$ cat src/rtl/pipeline_ctrl_sequencer.sv
`default_nettype none
// ============================================================================
// pipeline_ctrl_sequencer : stall/flush/freeze sequencer for the 5-stage core
// Optional perf counters: define PIPE_CTRL_PERF_EN
// Revision: 1.0
// ============================================================================
module pipeline_ctrl_sequencer #(
    parameter int unsigned FLUSH_CYCLES   = 1,
    parameter int unsigned MULDIV_TIMEOUT = 64
`ifdef PIPE_CTRL_PERF_EN
    ,
    parameter int unsigned CNT_W          = 32
`endif
) (
    input  logic       clk,
    input  logic       rst_n,
    input  logic       hazard_stall,
    input  logic       branch_taken,
    input  logic       mem_busy,
    input  logic       muldiv_start,
    input  logic       muldiv_done,
    output logic       pc_en,
    output logic       if_id_en,
    output logic       id_ex_en,
    output logic       ex_mem_en,
    output logic       mem_wb_en,
    output logic       if_id_flush,
    output logic       id_ex_flush,
    output logic       ex_mem_bubble,
    output logic       redirect_apply,
    output logic [1:0] ctrl_state,
    output logic       timeout_err
`ifdef PIPE_CTRL_PERF_EN
    ,
    output logic [CNT_W-1:0] stall_cycles,
    output logic [CNT_W-1:0] flush_cycles,
    output logic [CNT_W-1:0] freeze_cycles
`endif
);

    localparam int unsigned FC_W  = (FLUSH_CYCLES > 1)   ? $clog2(FLUSH_CYCLES)   : 1;
    localparam int unsigned TMR_W = (MULDIV_TIMEOUT > 1) ? $clog2(MULDIV_TIMEOUT) : 1;

    typedef enum logic [1:0] {
        ST_RUN     = 2'd0,
        ST_FLUSH   = 2'd1,
        ST_MULDIV  = 2'd2,
        ST_MEMWAIT = 2'd3
    } state_t;

    state_t            state_q, state_d;
    state_t            ret_state_q, ret_state_d;
    state_t            eval_state;
    logic [FC_W-1:0]   flush_cnt_q, flush_cnt_d;
    logic [TMR_W-1:0]  md_timer_q, md_timer_d;
    logic              redir_pend_q, redir_pend_d;
    logic              done_pend_q, done_pend_d;
    logic              timeout_err_q, timeout_err_d;
    logic              timeout_hit;
    logic              eval_branch;
    logic              eval_done;

    always_ff @(posedge clk) begin
        if (!rst_n) begin
            state_q       <= ST_RUN;
            ret_state_q   <= ST_RUN;
            flush_cnt_q   <= '0;
            md_timer_q    <= '0;
            redir_pend_q  <= 1'b0;
            done_pend_q   <= 1'b0;
            timeout_err_q <= 1'b0;
        end else begin
            state_q       <= state_d;
            ret_state_q   <= ret_state_d;
            flush_cnt_q   <= flush_cnt_d;
            md_timer_q    <= md_timer_d;
            redir_pend_q  <= redir_pend_d;
            done_pend_q   <= done_pend_d;
            timeout_err_q <= timeout_err_d;
        end
    end

    always_comb begin
        state_d        = state_q;
        ret_state_d    = ret_state_q;
        flush_cnt_d    = flush_cnt_q;
        md_timer_d     = md_timer_q;
        redir_pend_d   = redir_pend_q;
        done_pend_d    = done_pend_q;
        timeout_err_d  = timeout_err_q;
        timeout_hit    = 1'b0;
        pc_en          = 1'b1;
        if_id_en       = 1'b1;
        id_ex_en       = 1'b1;
        ex_mem_en      = 1'b1;
        mem_wb_en      = 1'b1;
        if_id_flush    = 1'b0;
        id_ex_flush    = 1'b0;
        ex_mem_bubble  = 1'b0;
        redirect_apply = 1'b0;
        // Leaving MEMWAIT replays the frozen state with latched pulses folded in
        eval_state     = (state_q == ST_MEMWAIT) ? ret_state_q : state_q;
        eval_branch    = branch_taken | redir_pend_q;
        eval_done      = muldiv_done | done_pend_q;

        if (!rst_n) begin
            pc_en         = 1'b0;
            if_id_en      = 1'b0;
            id_ex_en      = 1'b0;
            ex_mem_en     = 1'b0;
            mem_wb_en     = 1'b0;
            if_id_flush   = 1'b1;
            id_ex_flush   = 1'b1;
            ex_mem_bubble = 1'b1;
        end else if (mem_busy) begin
            pc_en     = 1'b0;
            if_id_en  = 1'b0;
            id_ex_en  = 1'b0;
            ex_mem_en = 1'b0;
            mem_wb_en = 1'b0;
            state_d   = ST_MEMWAIT;
            if (state_q != ST_MEMWAIT) begin
                ret_state_d = state_q;
            end
            if (branch_taken) begin
                redir_pend_d = 1'b1;
            end
            if (muldiv_done) begin
                done_pend_d = 1'b1;
            end
        end else begin
            redir_pend_d = 1'b0;
            done_pend_d  = 1'b0;
            state_d      = eval_state;
            case (eval_state)
                ST_RUN, ST_FLUSH: begin
                    if (eval_branch) begin
                        redirect_apply = 1'b1;
                        if_id_flush    = 1'b1;
                        id_ex_flush    = 1'b1;
                        if (FLUSH_CYCLES > 1) begin
                            state_d     = ST_FLUSH;
                            flush_cnt_d = FC_W'(FLUSH_CYCLES - 1);
                        end else begin
                            state_d = ST_RUN;
                        end
                    end else if (eval_state == ST_FLUSH) begin
                        if_id_flush = 1'b1;
                        flush_cnt_d = flush_cnt_q - FC_W'(1);
                        if (flush_cnt_q <= FC_W'(1)) begin
                            state_d = ST_RUN;
                        end
                    end else if (muldiv_start) begin
                        pc_en         = 1'b0;
                        if_id_en      = 1'b0;
                        id_ex_en      = 1'b0;
                        ex_mem_bubble = 1'b1;
                        state_d       = ST_MULDIV;
                        md_timer_d    = '0;
                    end else if (hazard_stall) begin
                        pc_en         = 1'b0;
                        if_id_en      = 1'b0;
                        id_ex_en      = 1'b0;
                        ex_mem_bubble = 1'b1;
                    end
                end
                ST_MULDIV: begin
                    // branch_taken cannot legally occur here and is dropped
                    if (eval_done) begin
                        state_d = ST_RUN;
                    end else begin
                        pc_en         = 1'b0;
                        if_id_en      = 1'b0;
                        id_ex_en      = 1'b0;
                        ex_mem_bubble = 1'b1;
                        if ((MULDIV_TIMEOUT != 0) &&
                            (md_timer_q == TMR_W'(MULDIV_TIMEOUT - 1))) begin
                            timeout_hit   = 1'b1;
                            timeout_err_d = 1'b1;
                            state_d       = ST_RUN;
                        end else begin
                            md_timer_d = md_timer_q + TMR_W'(1);
                        end
                    end
                end
                default: begin
                    state_d = ST_RUN;
                end
            endcase
        end
    end

    assign ctrl_state  = state_q;
    assign timeout_err = timeout_err_q | timeout_hit;

`ifdef PIPE_CTRL_PERF_EN
    logic [CNT_W-1:0] stall_cnt_q, stall_cnt_d;
    logic [CNT_W-1:0] flush_cnt_perf_q, flush_cnt_perf_d;
    logic [CNT_W-1:0] freeze_cnt_q, freeze_cnt_d;
    logic             stall_evt, flush_evt, freeze_evt;

    // Outside reset and freeze, pc_en only drops for hazard or mul/div stalls
    always_comb begin
        stall_evt        = rst_n & ~mem_busy & ~pc_en;
        flush_evt        = rst_n & if_id_flush;
        freeze_evt       = rst_n & mem_busy;
        stall_cnt_d      = (stall_evt  && !(&stall_cnt_q))      ? stall_cnt_q + CNT_W'(1)      : stall_cnt_q;
        flush_cnt_perf_d = (flush_evt  && !(&flush_cnt_perf_q)) ? flush_cnt_perf_q + CNT_W'(1) : flush_cnt_perf_q;
        freeze_cnt_d     = (freeze_evt && !(&freeze_cnt_q))     ? freeze_cnt_q + CNT_W'(1)     : freeze_cnt_q;
    end

    always_ff @(posedge clk) begin
        if (!rst_n) begin
            stall_cnt_q      <= '0;
            flush_cnt_perf_q <= '0;
            freeze_cnt_q     <= '0;
        end else begin
            stall_cnt_q      <= stall_cnt_d;
            flush_cnt_perf_q <= flush_cnt_perf_d;
            freeze_cnt_q     <= freeze_cnt_d;
        end
    end

    assign stall_cycles  = stall_cnt_q;
    assign flush_cycles  = flush_cnt_perf_q;
    assign freeze_cycles = freeze_cnt_q;
`endif

endmodule
`default_nettype wire

$ cat config.mk
export PLATFORM = asap7
export DESIGN_NAME = pipeline_ctrl_sequencer
export DESIGN_NICKNAME = d
export VERILOG_FILES = /design/src/rtl/pipeline_ctrl_sequencer.sv
export SDC_FILE = /design/constraint.sdc
export NUM_CORES = 1
export LEC_CHECK = 0
export BUFFER_PORTS_ARGS = -buffer_cell BUFx2_ASAP7_75t_R
export CORE_MARGIN = 3
export CORE_UTILIZATION = 50
export CORNER = WC
export DETAILED_ROUTE_END_ITERATION = 8
export PLACE_DENSITY_LB_ADDON = 0.05
export SYNTH_ARGS = -nofsm -noshare
export SYNTH_HDL_FRONTEND = slang
export SYNTH_SLANG_ARGS = --single-unit
$ cat constraint.sdc
# times in ps, capacitances in fF
create_clock -name clk -period 640 [get_ports clk]
set_input_delay 96 -clock clk [delete_from_list [all_inputs] [get_ports clk]]
set_output_delay 96 -clock clk [all_outputs]
set_load 2 [all_outputs]
==> results of run 1 <==
[how the worst max path moves through the flow]
| stage | to | startpoint | slack, ps |
|---|---|---|---|
| after detailed placement | if_id_en | ctrl_state[1] | 180 |
| final | if_id_en | ctrl_state[1] | 103 |
| after global routing | id_ex_en | ctrl_state[1] | 82 |
| after floorplan | if_id_en | ctrl_state[0] | 207 |
| after CTS | if_id_en | ctrl_state[1] | 100 |
| after global placement | id_ex_en | ctrl_state[1] | 180 |
[metal layers]
metal / vias to the layer above / wire length, um / GRT usage [%]
M6: 0 / 0 / 0
M7: - / 0 / 0
M1: 370 / - / -
M2: 453 / 96 / 5.24
M3: 37 / 112 / 4.47
M4: 15 / 25 / 1.63
M5: 0 / 21 / 1.58
[cell type report]
cell class / instances / share of cell area, %
Clock buffer: 4 / 3.00
Inverter: 16 / 5.07
Multi-Input combinational cell: 64 / 48.7
Sequential cell: 13 / 26.9
Tap cell: 34 / 7.03
Timing Repair Buffer: 18 / 9.31
[sequential cells by signal, summed over array words and instances (netlist names)]
name           count
done_pend_q        1
ret_state_q        2
timeout_err_q      1
redir_pend_q       1
md_timer_q         6
ctrl_state         2
[Yosys cell counts]
| library cell | n | share of area (%) |
|---|---|---|
| INVx1 | 15 | 5.3 |
| DFFHQNx1 | 13 | 30 |
| AND2x2 | 9 | 6.3 |
| OA21x2 | 9 | 7.4 |
| AND3x1 | 6 | 4.2 |
| OR3x1 | 6 | 4.2 |
| BUFx2 | 5 | 2.9 |
| BUFx3 | 5 | 3.5 |
| AO32x1 | 4 | 3.7 |
| NAND2x1 | 4 | 2.8 |
| NAND3x1 | 4 | 5.1 |
| NOR2x1 | 4 | 2.8 |
| AO21x1 | 3 | 2.1 |
| AOI21x1 | 3 | 2.8 |
| AND4x2 | 2 | 1.9 |
| BUFx6f | 2 | 2.3 |
| OA211x2 | 2 | 1.9 |
| OA31x2 | 2 | 3.5 |
| OAI21x1 | 2 | 1.9 |
| OR4x1 | 2 | 1.6 |
| AND2x4 | 1 | 1.2 |
| AOI221x1 | 1 | 1.6 |
| INVx2 | 1 | 0.47 |
[through the flow]
stage | cells | worst slack (ps) | util, %
6_report | 149 | 103 | 61.8
5_1_grt | 149 | 81.6 | 61.8
4_1_cts | 149 | 100 | 61.8
3_5_place_dp | 145 | 180 | 60.0
3_3_place_gp | 145 | 180 | 60.0
2_1_floorplan | 105 | 207 | -
[kinds of logic after synthesis]
| family | Yosys count |
|---|---|
| AOI/OAI and AO/OA | 26 |
| buffers and inverters | 28 |
| DFF | 13 |
| and+or+nand+nor | 38 |
[power breakdown]
| part | leakage [nW] | switching (mW) | total (mW) | internal (mW) |
|---|---|---|---|---|
| clock | 7.07 | 0.00635 | 0.0152 | 0.00885 |
| combinational | 119 | 0.00500 | 0.00948 | 0.00436 |
| sequential | 34.3 | 0.000849 | 0.0203 | 0.0194 |
| total | 161 | 0.0122 | 0.0450 | 0.0326 |
[critical path, cell delays in order (launching register included)]
cell and delay, ps:
DFFHQNx1 134, AND2x2 54, AO21x1 36, OA211x2 56, AOI21x1 26, AND2x2 38
BUFx2 34
==> results.txt, run 1 <==
* Wire length of the first global-routing pass: about 400 um
- The critical path in this run is classified as flip-flop to output pin.
- Leakage power summed over all cells: 161 nW
- The number of setup buffers added after CTS is 0.
* Post-synthesis cell type count: 23
- The startpoint identified for the worst hold timing path is branch_taken.
- Clock root buffer: BUFx2
- Total number of vias: 875
- Flop2flop setup slack: 175 ps
* Die area: about 120 sq um
- Compared with the post-synthesis result, the final layout area differs by 13.1%.
- Port buffering added 18 buffers.
* Weighted congestion at the end of routability-driven global placement: around 0.47
* Most frequent standard cell in the layout excluding fill and tap cells: BUFx2
* Count of warnings emitted by yosys: 1
- After detailed routing, the number of vias per cell comes to approximately 5.9.
- Final period util: a little over four fifths
- The synthesized netlist devotes 0% of its cell area to XOR and XNOR gates.
- Dividing the synthesized area by the synthesized cell count gives about 0.12 sq um.
- Summing all multi-input logic gate instances after layout gives approximately 7 sq um.
- WHS Endpoint: redir_pend_q
* Simple-Gate Fraction of Synth Area: between 30% and 40%
- Worst endpoint required time: about 540 ps
- Of the synthesized area, sequential elements account for 30.4%.
* Post-route antenna net violation count: 0
- Compound-cell area share of the yosys netlist: between 20% and 30%
- Final Skew: just under 5 ps
* Hold violation count in the final report: 0
- After synthesis the netlist holds a flip-flop and latch count of 13.
- Share of synthesized cell area in full adder, half adder and majority cells: 0%
- Commonest non-fill, non-tap cells in the layout: 21 x BUFx2, 15 x INVx1, 13 x DFFHQNx1
- At the pin with the least slew margin, the transition time is roughly 160 ps.
- The clock reaches the later pin of the worst-skew pair after about 62 ps.
* Power density normalized to cell area: 3190 mW/mm^2
* Pre-Repair DR Iteration Count: 2
* Critical path peak fanout: 10
- Sequential cell area: around 3.8 sq um
* Via count of the first global-routing pass: slightly above 800
- Class of the worst hold path: input pin to flip-flop
- In this run the number of H-tree levels came out at 1.
* Half-perimeter wire length of the detailed placement result: roughly 210 um
- The first routing iteration left 16 violations.
- Core Area: around 23 sq um
* Fill cell count: about 110
- The worst hold path passes through 2 cells.
- Width of the die: 11.0 um
- Worst hold slack after final layout: between 60 and 70 ps
- Fin crit period: around 540 ps
- Fraction of final layout cells with drive strength greater than 1: 41.7%
* Final setup violation count: 0
- Setup repair after global routing left no endpoint under its margin.
- The tree built by TritonCTS fans out to 13 sinks.
- Crit path launch type: flip-flop
- Critical register-to-register path endpoint: md_timer_q[3]
- Post-DP Area: 13.7 sq um
- Total congestion overflow after global routing: 0
- Once layout is done, the placed cells without fillers occupy roughly 14 sq um.
* Post-synthesis instance area: 12.5 sq um
- Clock buffer count from CTS: 3
- Run status: complete, no violations
* R2R depth: 5
- Total routed wirelength: around 260 um
- 0 antenna diodes ended up in the layout.
- For the worst setup path, the data arrival time is roughly 440 ps.
* Max IR drop VDD: 1.64 mV
- Clock tree from TritonCTS: done
* Global router's overall resource usage: under 10%
* Accumulated negative setup slack: 0 ps
- Timing would allow up to about 1900 MHz.
- For this run, the post-layout net count is 123.
- Synth Net Count: about 110
* Placement Rows: 17
- Number of violations of the max-capacitance limit: 0
* Number of buffers inserted for hold repair after clock tree synthesis: 0
* Synth Instances: 105
- In this run, post-CTS repair resized a total of 0 instances.
- The number of pins with negative max-slew slack in the final report is 0.
- Starting utilization of the core area: a little over half
- Drt wl/cell: between 1.5 and 2 um
* Main combinational cell family by area after synthesis: simple AND/OR/NAND/NOR gates
- The clock passes through at most 2 buffers.
- In this run the count of I/O pins placed on the die edge is 19.
* Worst r2r src: ctrl_state[1]
- In the routed design, unresolved DRC markers number 0.
- Maximum number of pins on one net before global-route repair: 18
- From bottom edge to top edge, the die measures around 11 um.
- The worst setup path is captured at an output pin.
* Worst slew margin: about half
- Register clock-pin slew on the reported worst setup and hold paths: 39 ps
- Total power: 0.0450 mW
Power figures use the tool's default switching activity.
==> run 2: changes to the inputs <==
--- a/config.mk
+++ b/config.mk
@@ -7,7 +7,7 @@
 export LEC_CHECK = 0
 export BUFFER_PORTS_ARGS = -buffer_cell BUFx2_ASAP7_75t_R
 export CORE_MARGIN = 3
-export CORE_UTILIZATION = 50
+export CORE_UTILIZATION = 49
 export CORNER = WC
 export DETAILED_ROUTE_END_ITERATION = 8
 export PLACE_DENSITY_LB_ADDON = 0.05
==> constraint.sdc (replaced) <==
# times in ps, capacitances in fF
create_clock -name clk -period 440 [get_ports clk]
set_input_delay 66 -clock clk [delete_from_list [all_inputs] [get_ports clk]]
set_output_delay 66 -clock clk [all_outputs]
set_load 2 [all_outputs]
==> results.txt, run 2 (same netlist as run 1, synthesis figures left out) <==
- The tree built by TritonCTS fans out to 13 sinks.
- For the worst setup path, the data required time is approximately 370 ps.
- RSZ-0062 raised after global routing: true
- Critical path peak fanout: 4
- The clock passes through at most 2 buffers.
- For the pin with the worst max-slew slack, the measured transition is 161 ps.
* Most frequent standard cell in the layout excluding fill and tap cells: BUFx2
- Once the floorplan was initialized, standard cells occupied between 50% and 60% of the core.
* Width of the die: between 10 and 15 um
- Vias per Instance: 5.74
- Worst slew margin: between 40% and 50%
* Worst Setup End Kind: output pin
- Fill cell count: between 100 and 150
- Max-cap violations in this run came to 0.
- The first global-routing pass estimated 410 um of wire.
* Post-route antenna net violation count: 0
- Total congestion overflow after global routing: 0
* M4 wire length: ~18 um
* Maximum clock frequency: 2200 MHz
* Hold path cells: 2
* Sequential cell area: 3.79 sq um
- Insertion delay of the later-clocked pin in the worst-skew pair: approximately 61 ps
- Vert. Die Dim: 11.0 um
* Classification of the worst setup path: flip-flop to output pin
- Number of I/O pins: 19
* Area grow syn2layout: 21.8%
- For the finished layout, the period the worst path requires is 455 ps.
- The critical path goes through AND2x2 -> AO21x1 -> OA211x2 -> AOI21x1 -> AND2x4 -> BUFx6f.
- After detailed routing, the average wire length per cell comes to between 1.5 and 2 um.
- Core Area: ~23 sq um
- Run status: finished with violations
- Buffers and inverters on the worst path: 1
* Final max-slew violation count: 0
* Global router's overall resource usage: around 2.6%
* Half-perimeter wire length of the detailed placement result: ~220 um
- The tightest min-delay check is of the input pin to flip-flop type.
- Across the VDD grid, the largest voltage drop is 2.03 mV.
- On the worst path, the slowest cell contributes a delay of approximately 100 ps.
- Total power: slightly above 0.06 mW
- Nets: ~140
- Input/output buffers: 18
- Hold violation count in the final report: 0
- Entering global routing, the biggest net connects 11 pins.
* Die area: between 100 and 150 sq um
- TritonCTS built the clock tree.
* Data arrival, critical path: about 400 ps
* Max FFs per register: 6
- The top cell types in the final layout, fill and taps aside, are 27 x BUFx2, 15 x INVx1, 13 x DFFHQNx1.
- At the end of routability-driven placement, the weighted congestion stood at roughly 0.48.
- Via count of the first global-routing pass: a little over 900
- Between clock sinks in the finished design, the worst skew comes to about 4.6 ps.
- Detailed-routed wire length on M3: approximately 100 um
- DRC violation count after routing: 0
- The critical path runs through a total of 6 cells.
- Register with the most flip-flops: md_timer_q
- Clock-pin slew was measured on the worst setup and hold paths at a little under 40 ps.
- Worst setup slack after placement: 22.8 ps
- Clock root buffer: BUFx2
* R2R depth: 6
* Post-route M2 wirelength: between 100 and 150 um
- Setup slack on the critical path of the routed design comes to -15.5 ps.
- The largest individual stage delay along the critical path comes from the cell DFFHQNx1.
- Summing all multi-input logic gate instances after layout gives between 6 and 7 sq um.
- Crit path launch type: flip-flop
- In this run the static leakage power is about 190 nW.
- After detailed routing, the total wire length is 256 um.
- Final setup violation count: 4
* Total number of vias: 924
* Placement Rows: 17
- The number of antenna diodes in the final layout is 0.
- Of the available clock period, the critical path in the final layout requires 104%.
* Power density normalized to cell area: ~4000 mW/mm^2
- On the final layout, the worst hold slack is 37.6 ps.
* Accumulated negative setup slack: -50.0 ps
- Pre-Repair DR Iteration Count: 2
- Among cell families on the critical path, the largest total delay comes from compound AO/OA/AOI/OAI gates.
- For this block, the initial DRC count from the detailed router was 14.
- CTS H-Tree Depth: 1
- Cells with a size suffix above 1 make up around 47% of the layout.
- Failing checks: setup timing
- TritonCTS created 3 clock buffers.
run 2: routing by layer:
layer	vias to the layer above	share of wire, %	global-route usage, %
M4	13	7.0	1.20
M3	37	41	4.20
M6	0	0	0
M1	394	-	-
M2	480	43	5.66
M7	-	0	0
M5	0	9.4	1.60
run 2: stage by stage:
| step | util [%] | instances | instance area, sq um |
|---|---|---|---|
| 2_1_floorplan | - | 105 | 12.5 |
| 3_3_place_gp | 63.5 | 156 | 14.5 |
| 3_5_place_dp | 63.5 | 156 | 14.5 |
| 4_1_cts | 66.3 | 161 | 15.1 |
| 5_1_grt | 66.6 | 161 | 15.2 |
| 6_report | 66.6 | 161 | 15.2 |
run 2: where the power goes:
| group | total, mW | switching (mW) | internal [mW] |
|---|---|---|---|
| sequential | 0.0289 | 0.000667 | 0.0282 |
| clock | 0.0162 | 0.00900 | 0.00717 |
| combinational | 0.0162 | 0.00819 | 0.00788 |
run 2: area by class of cell:
class                      instances  share of cell area, %
multi-input combinational         64                   45.6
sequential                        13                   25.0
timing repair buffer              30                   16.2
tap                               34                   6.53
inverter                          16                   4.71
clock buffer                       4                   1.92
run 2: worst register-to-register path: cells and delay by family (launching register included):
family | cells | stage delay (ps)
flops | 1 | 91
simple gates | 2 | 130
buf+inv | 2 | 59
compound gates | 2 | 140
run 2: path summary, 6_finish.rpt:
check / from / end / slack (ps)
min reg2reg: ret_state_q[1] / ret_state_q[1] / 95
max: ctrl_state[0] / id_ex_en / -15
max reg2reg: ctrl_state[1] / md_timer_q[3] / 2
min: branch_taken / redir_pend_q / 38
run 2: timing repair:
item	in CTS	in global routing
setup buffers	2	0
hold buffers	0	0
setup endpoints to repair	6	10
resized for setup	9	1
pin swaps	2	4
==> run 3: changes to the inputs <==
--- a/config.mk
+++ b/config.mk
@@ -6,9 +6,11 @@
 export NUM_CORES = 1
 export LEC_CHECK = 0
 export BUFFER_PORTS_ARGS = -buffer_cell BUFx2_ASAP7_75t_R
+export CORE_ASPECT_RATIO = 0.6
 export CORE_MARGIN = 3
-export CORE_UTILIZATION = 49
+export CORE_UTILIZATION = 25
 export CORNER = WC
+export CTS_CLUSTER_DIAMETER = 25
 export DETAILED_ROUTE_END_ITERATION = 8
 export PLACE_DENSITY_LB_ADDON = 0.05
 export SYNTH_ARGS = -nofsm -noshare
==> constraint.sdc (replaced) <==
# times in ps, capacitances in fF
create_clock -name clk -period 520 [get_ports clk]
set_input_delay 78 -clock clk [delete_from_list [all_inputs] [get_ports clk]]
set_output_delay 78 -clock clk [all_outputs]
set_load 2 [all_outputs]
==> results.txt, run 3 (same netlist as run 1, synthesis figures left out) <==
- The flow ran to the end, and the final reports show no timing, DRC or antenna violations.
- Placement Rows: 19
- Summing over every cut layer, the via total after detailed routing is between 900 and 1k.
- Weighted congestion at the end of routability-driven global placement: 0.505
- Total instance count after detailed placement: around 150
- TritonCTS built the clock tree.
* Max IR drop VDD: roughly 1.1 mV
- Starting utilization of the core area: around 27%
- On the final layout, the worst hold slack is 47.3 ps.
* Input/output buffers: 18
- Commonest non-fill, non-tap cells in the layout: 25 x BUFx2, 15 x INVx1, 13 x DFFHQNx1
* Number of violations of the max-capacitance limit: 0
* Wire length of the first global-routing pass: ~470 um
* Number of buffers inserted for hold repair after clock tree synthesis: 0
- M2 track demand over resource in global routing: 5.17%
* Leakage power summed over all cells: between 150 and 200 nW
- The sequential cells in the finished layout cover a total of 3.79 sq um.
* Clock buffer count from CTS: 3
- The first TritonRoute pass finished after 2 iterations.
- The critical path starts at ctrl_state[0].
* Number of I/O pins: 19
* Total congestion overflow after global routing: 0
- Insertion delay of the later-clocked pin in the worst-skew pair: 64 ps
- Register clock-pin slew on the reported worst setup and hold paths: around 42 ps
* Worst slew margin: between 40 and 50%
* Data arrival, critical path: 412 ps
- Final Skew: around 5 ps
* Crit path launch type: flip-flop
* Total routed wirelength: approximately 300 um
* Drt wl/cell: 1.91 um
* Vias per Instance: around 6
- Data on the critical path is required at its endpoint by ~440 ps.
- In this run the number of H-tree levels came out at 1.
* GR peak layer: M2
- From left edge to right edge, the die measures 15.1 um.
- Setup repair after global routing left no endpoint under its margin.
- Worst-margin pin slew: ~170 ps
- After the first detailed-routing iteration, the DRC count stood at 13.
- For this run, the total global-route usage over all layers was measured as 2.18%.
* Register with the most flip-flops: md_timer_q
- For this run, design rule violations remaining after detail routing come to 0.
- Termination of the worst setup path: pc_en
- Hold violation count in the final report: 0
- Count of clock tree sinks: 13
- Ant. Diodes: 0
- Max FFs per register: 6
- Accumulated negative setup slack: 0 ps
- The floorplan step defined a die boundary enclosing around 170 sq um.
* Critical path peak fanout: 5
* Fin crit period: a little under 500 ps
* Maximum number of pins on one net before global-route repair: 17
- In the final layout, the share of cells above drive strength 1 is between 40 and 50%.
- The net count of the finished layout is between 100 and 150.
- Setup violations remaining at the end of the flow were counted as 0.
- Clock root buffer: BUFx2
* Worst Setup End Kind: output pin
* Critical register-to-register path endpoint: md_timer_q[0]
* Flop2flop setup slack: about 62 ps
* Via count of the first global-routing pass: a little over 900
* Combined area of the multi-input logic cells: just under 7 sq um
* Non-Filler Instances: approximately 160
* Share of the core filled with cells: between 30% and 40%
* Half-perimeter wire length of the detailed placement result: 246 um
- Vert. Die Dim: 11.5 um
* M3 GRT Util: between 3 and 4%
- Maximum clock frequency: between 2000 and 2500 MHz
* Worst r2r src: md_timer_q[1]
- In this run the worst hold path is classified as input pin to flip-flop.
- Once detail routing completed, the nets flagged for antenna violations numbered 0.
- Fill cell count: approximately 230
- Counting cells, the worst reg-to-reg path comes to 5.
* Most frequent standard cell in the layout excluding fill and tap cells: BUFx2
- Total power: between 0.05 and 0.06 mW
- Power density normalized to cell area: between 3000 and 4000 mW/mm^2
- Final max-slew violation count: 0
* Area grow syn2layout: 16.4%
- Buffers from clock root to sink, at most: 2
* Classification of the worst setup path: flip-flop to output pin
- M4 global-route usage: ~1.7%
- The worst path uses between 90% and 100% of the clock period.
- The region available for standard cell placement spans ~47 sq um.
run 3: timing repair:
item,CTS,global route
setup endpoints to repair,0,3
setup buffers,0,2
resized for setup,0,0
run 3: power by group:
| group | internal [mW] | switching, mW | total [mW] |
|---|---|---|---|
| clock network | 0.0109 | 0.00847 | 0.0194 |
| logic | 0.00568 | 0.00675 | 0.0125 |
| registers | 0.0239 | 0.000713 | 0.0246 |
run 3: worst max-delay path, stage by stage, from the launching register on:
cell,delay [ps]
DFFHQNx1,108
AND2x2,47
AO21x1,36
OA211x2,56
AOI21x1,26
AND2x2,39
BUFx2,34
run 3: stage by stage:
stage / instance area (sq um) / setup WS, ps
2_1_floorplan: 12.5 / 99.1
3_3_place_gp: 13.9 / 75.3
3_5_place_dp: 13.9 / 64.0
4_1_cts: 14.4 / 6.32
5_1_grt: 14.5 / 8.62
6_report: 14.5 / 29.9
run 3: worst min path at each step:
stage                   startpoint             end  slack [ps]  cells past startpoint
global route           muldiv_done     done_pend_q          41                      2
detailed placement  ret_state_q[1]  ret_state_q[1]          96                      1
global placement    ret_state_q[1]  ret_state_q[1]          96                      1
CTS                    muldiv_done     done_pend_q          44                      2
finish                 muldiv_done     done_pend_q          47                      2
floorplan           ret_state_q[1]  ret_state_q[1]          90                      1
run 3: final cells by class:
class,count,share of cell area [%]
timing repair buffer,22,11.1
inverter,16,4.92
sequential,13,26.1
clock buffer,4,2.91
multi-input combinational,64,47.3
tap,38,7.64
run 3: per-layer routing:
| metal | up-vias | wire [um] |
|---|---|---|
| M7 | - | 0 |
| M6 | 0 | 0 |
| M1 | 378 | - |
| M4 | 15 | 32 |
| M5 | 0 | 15 |
| M2 | 485 | 140 |
| M3 | 55 | 111 |
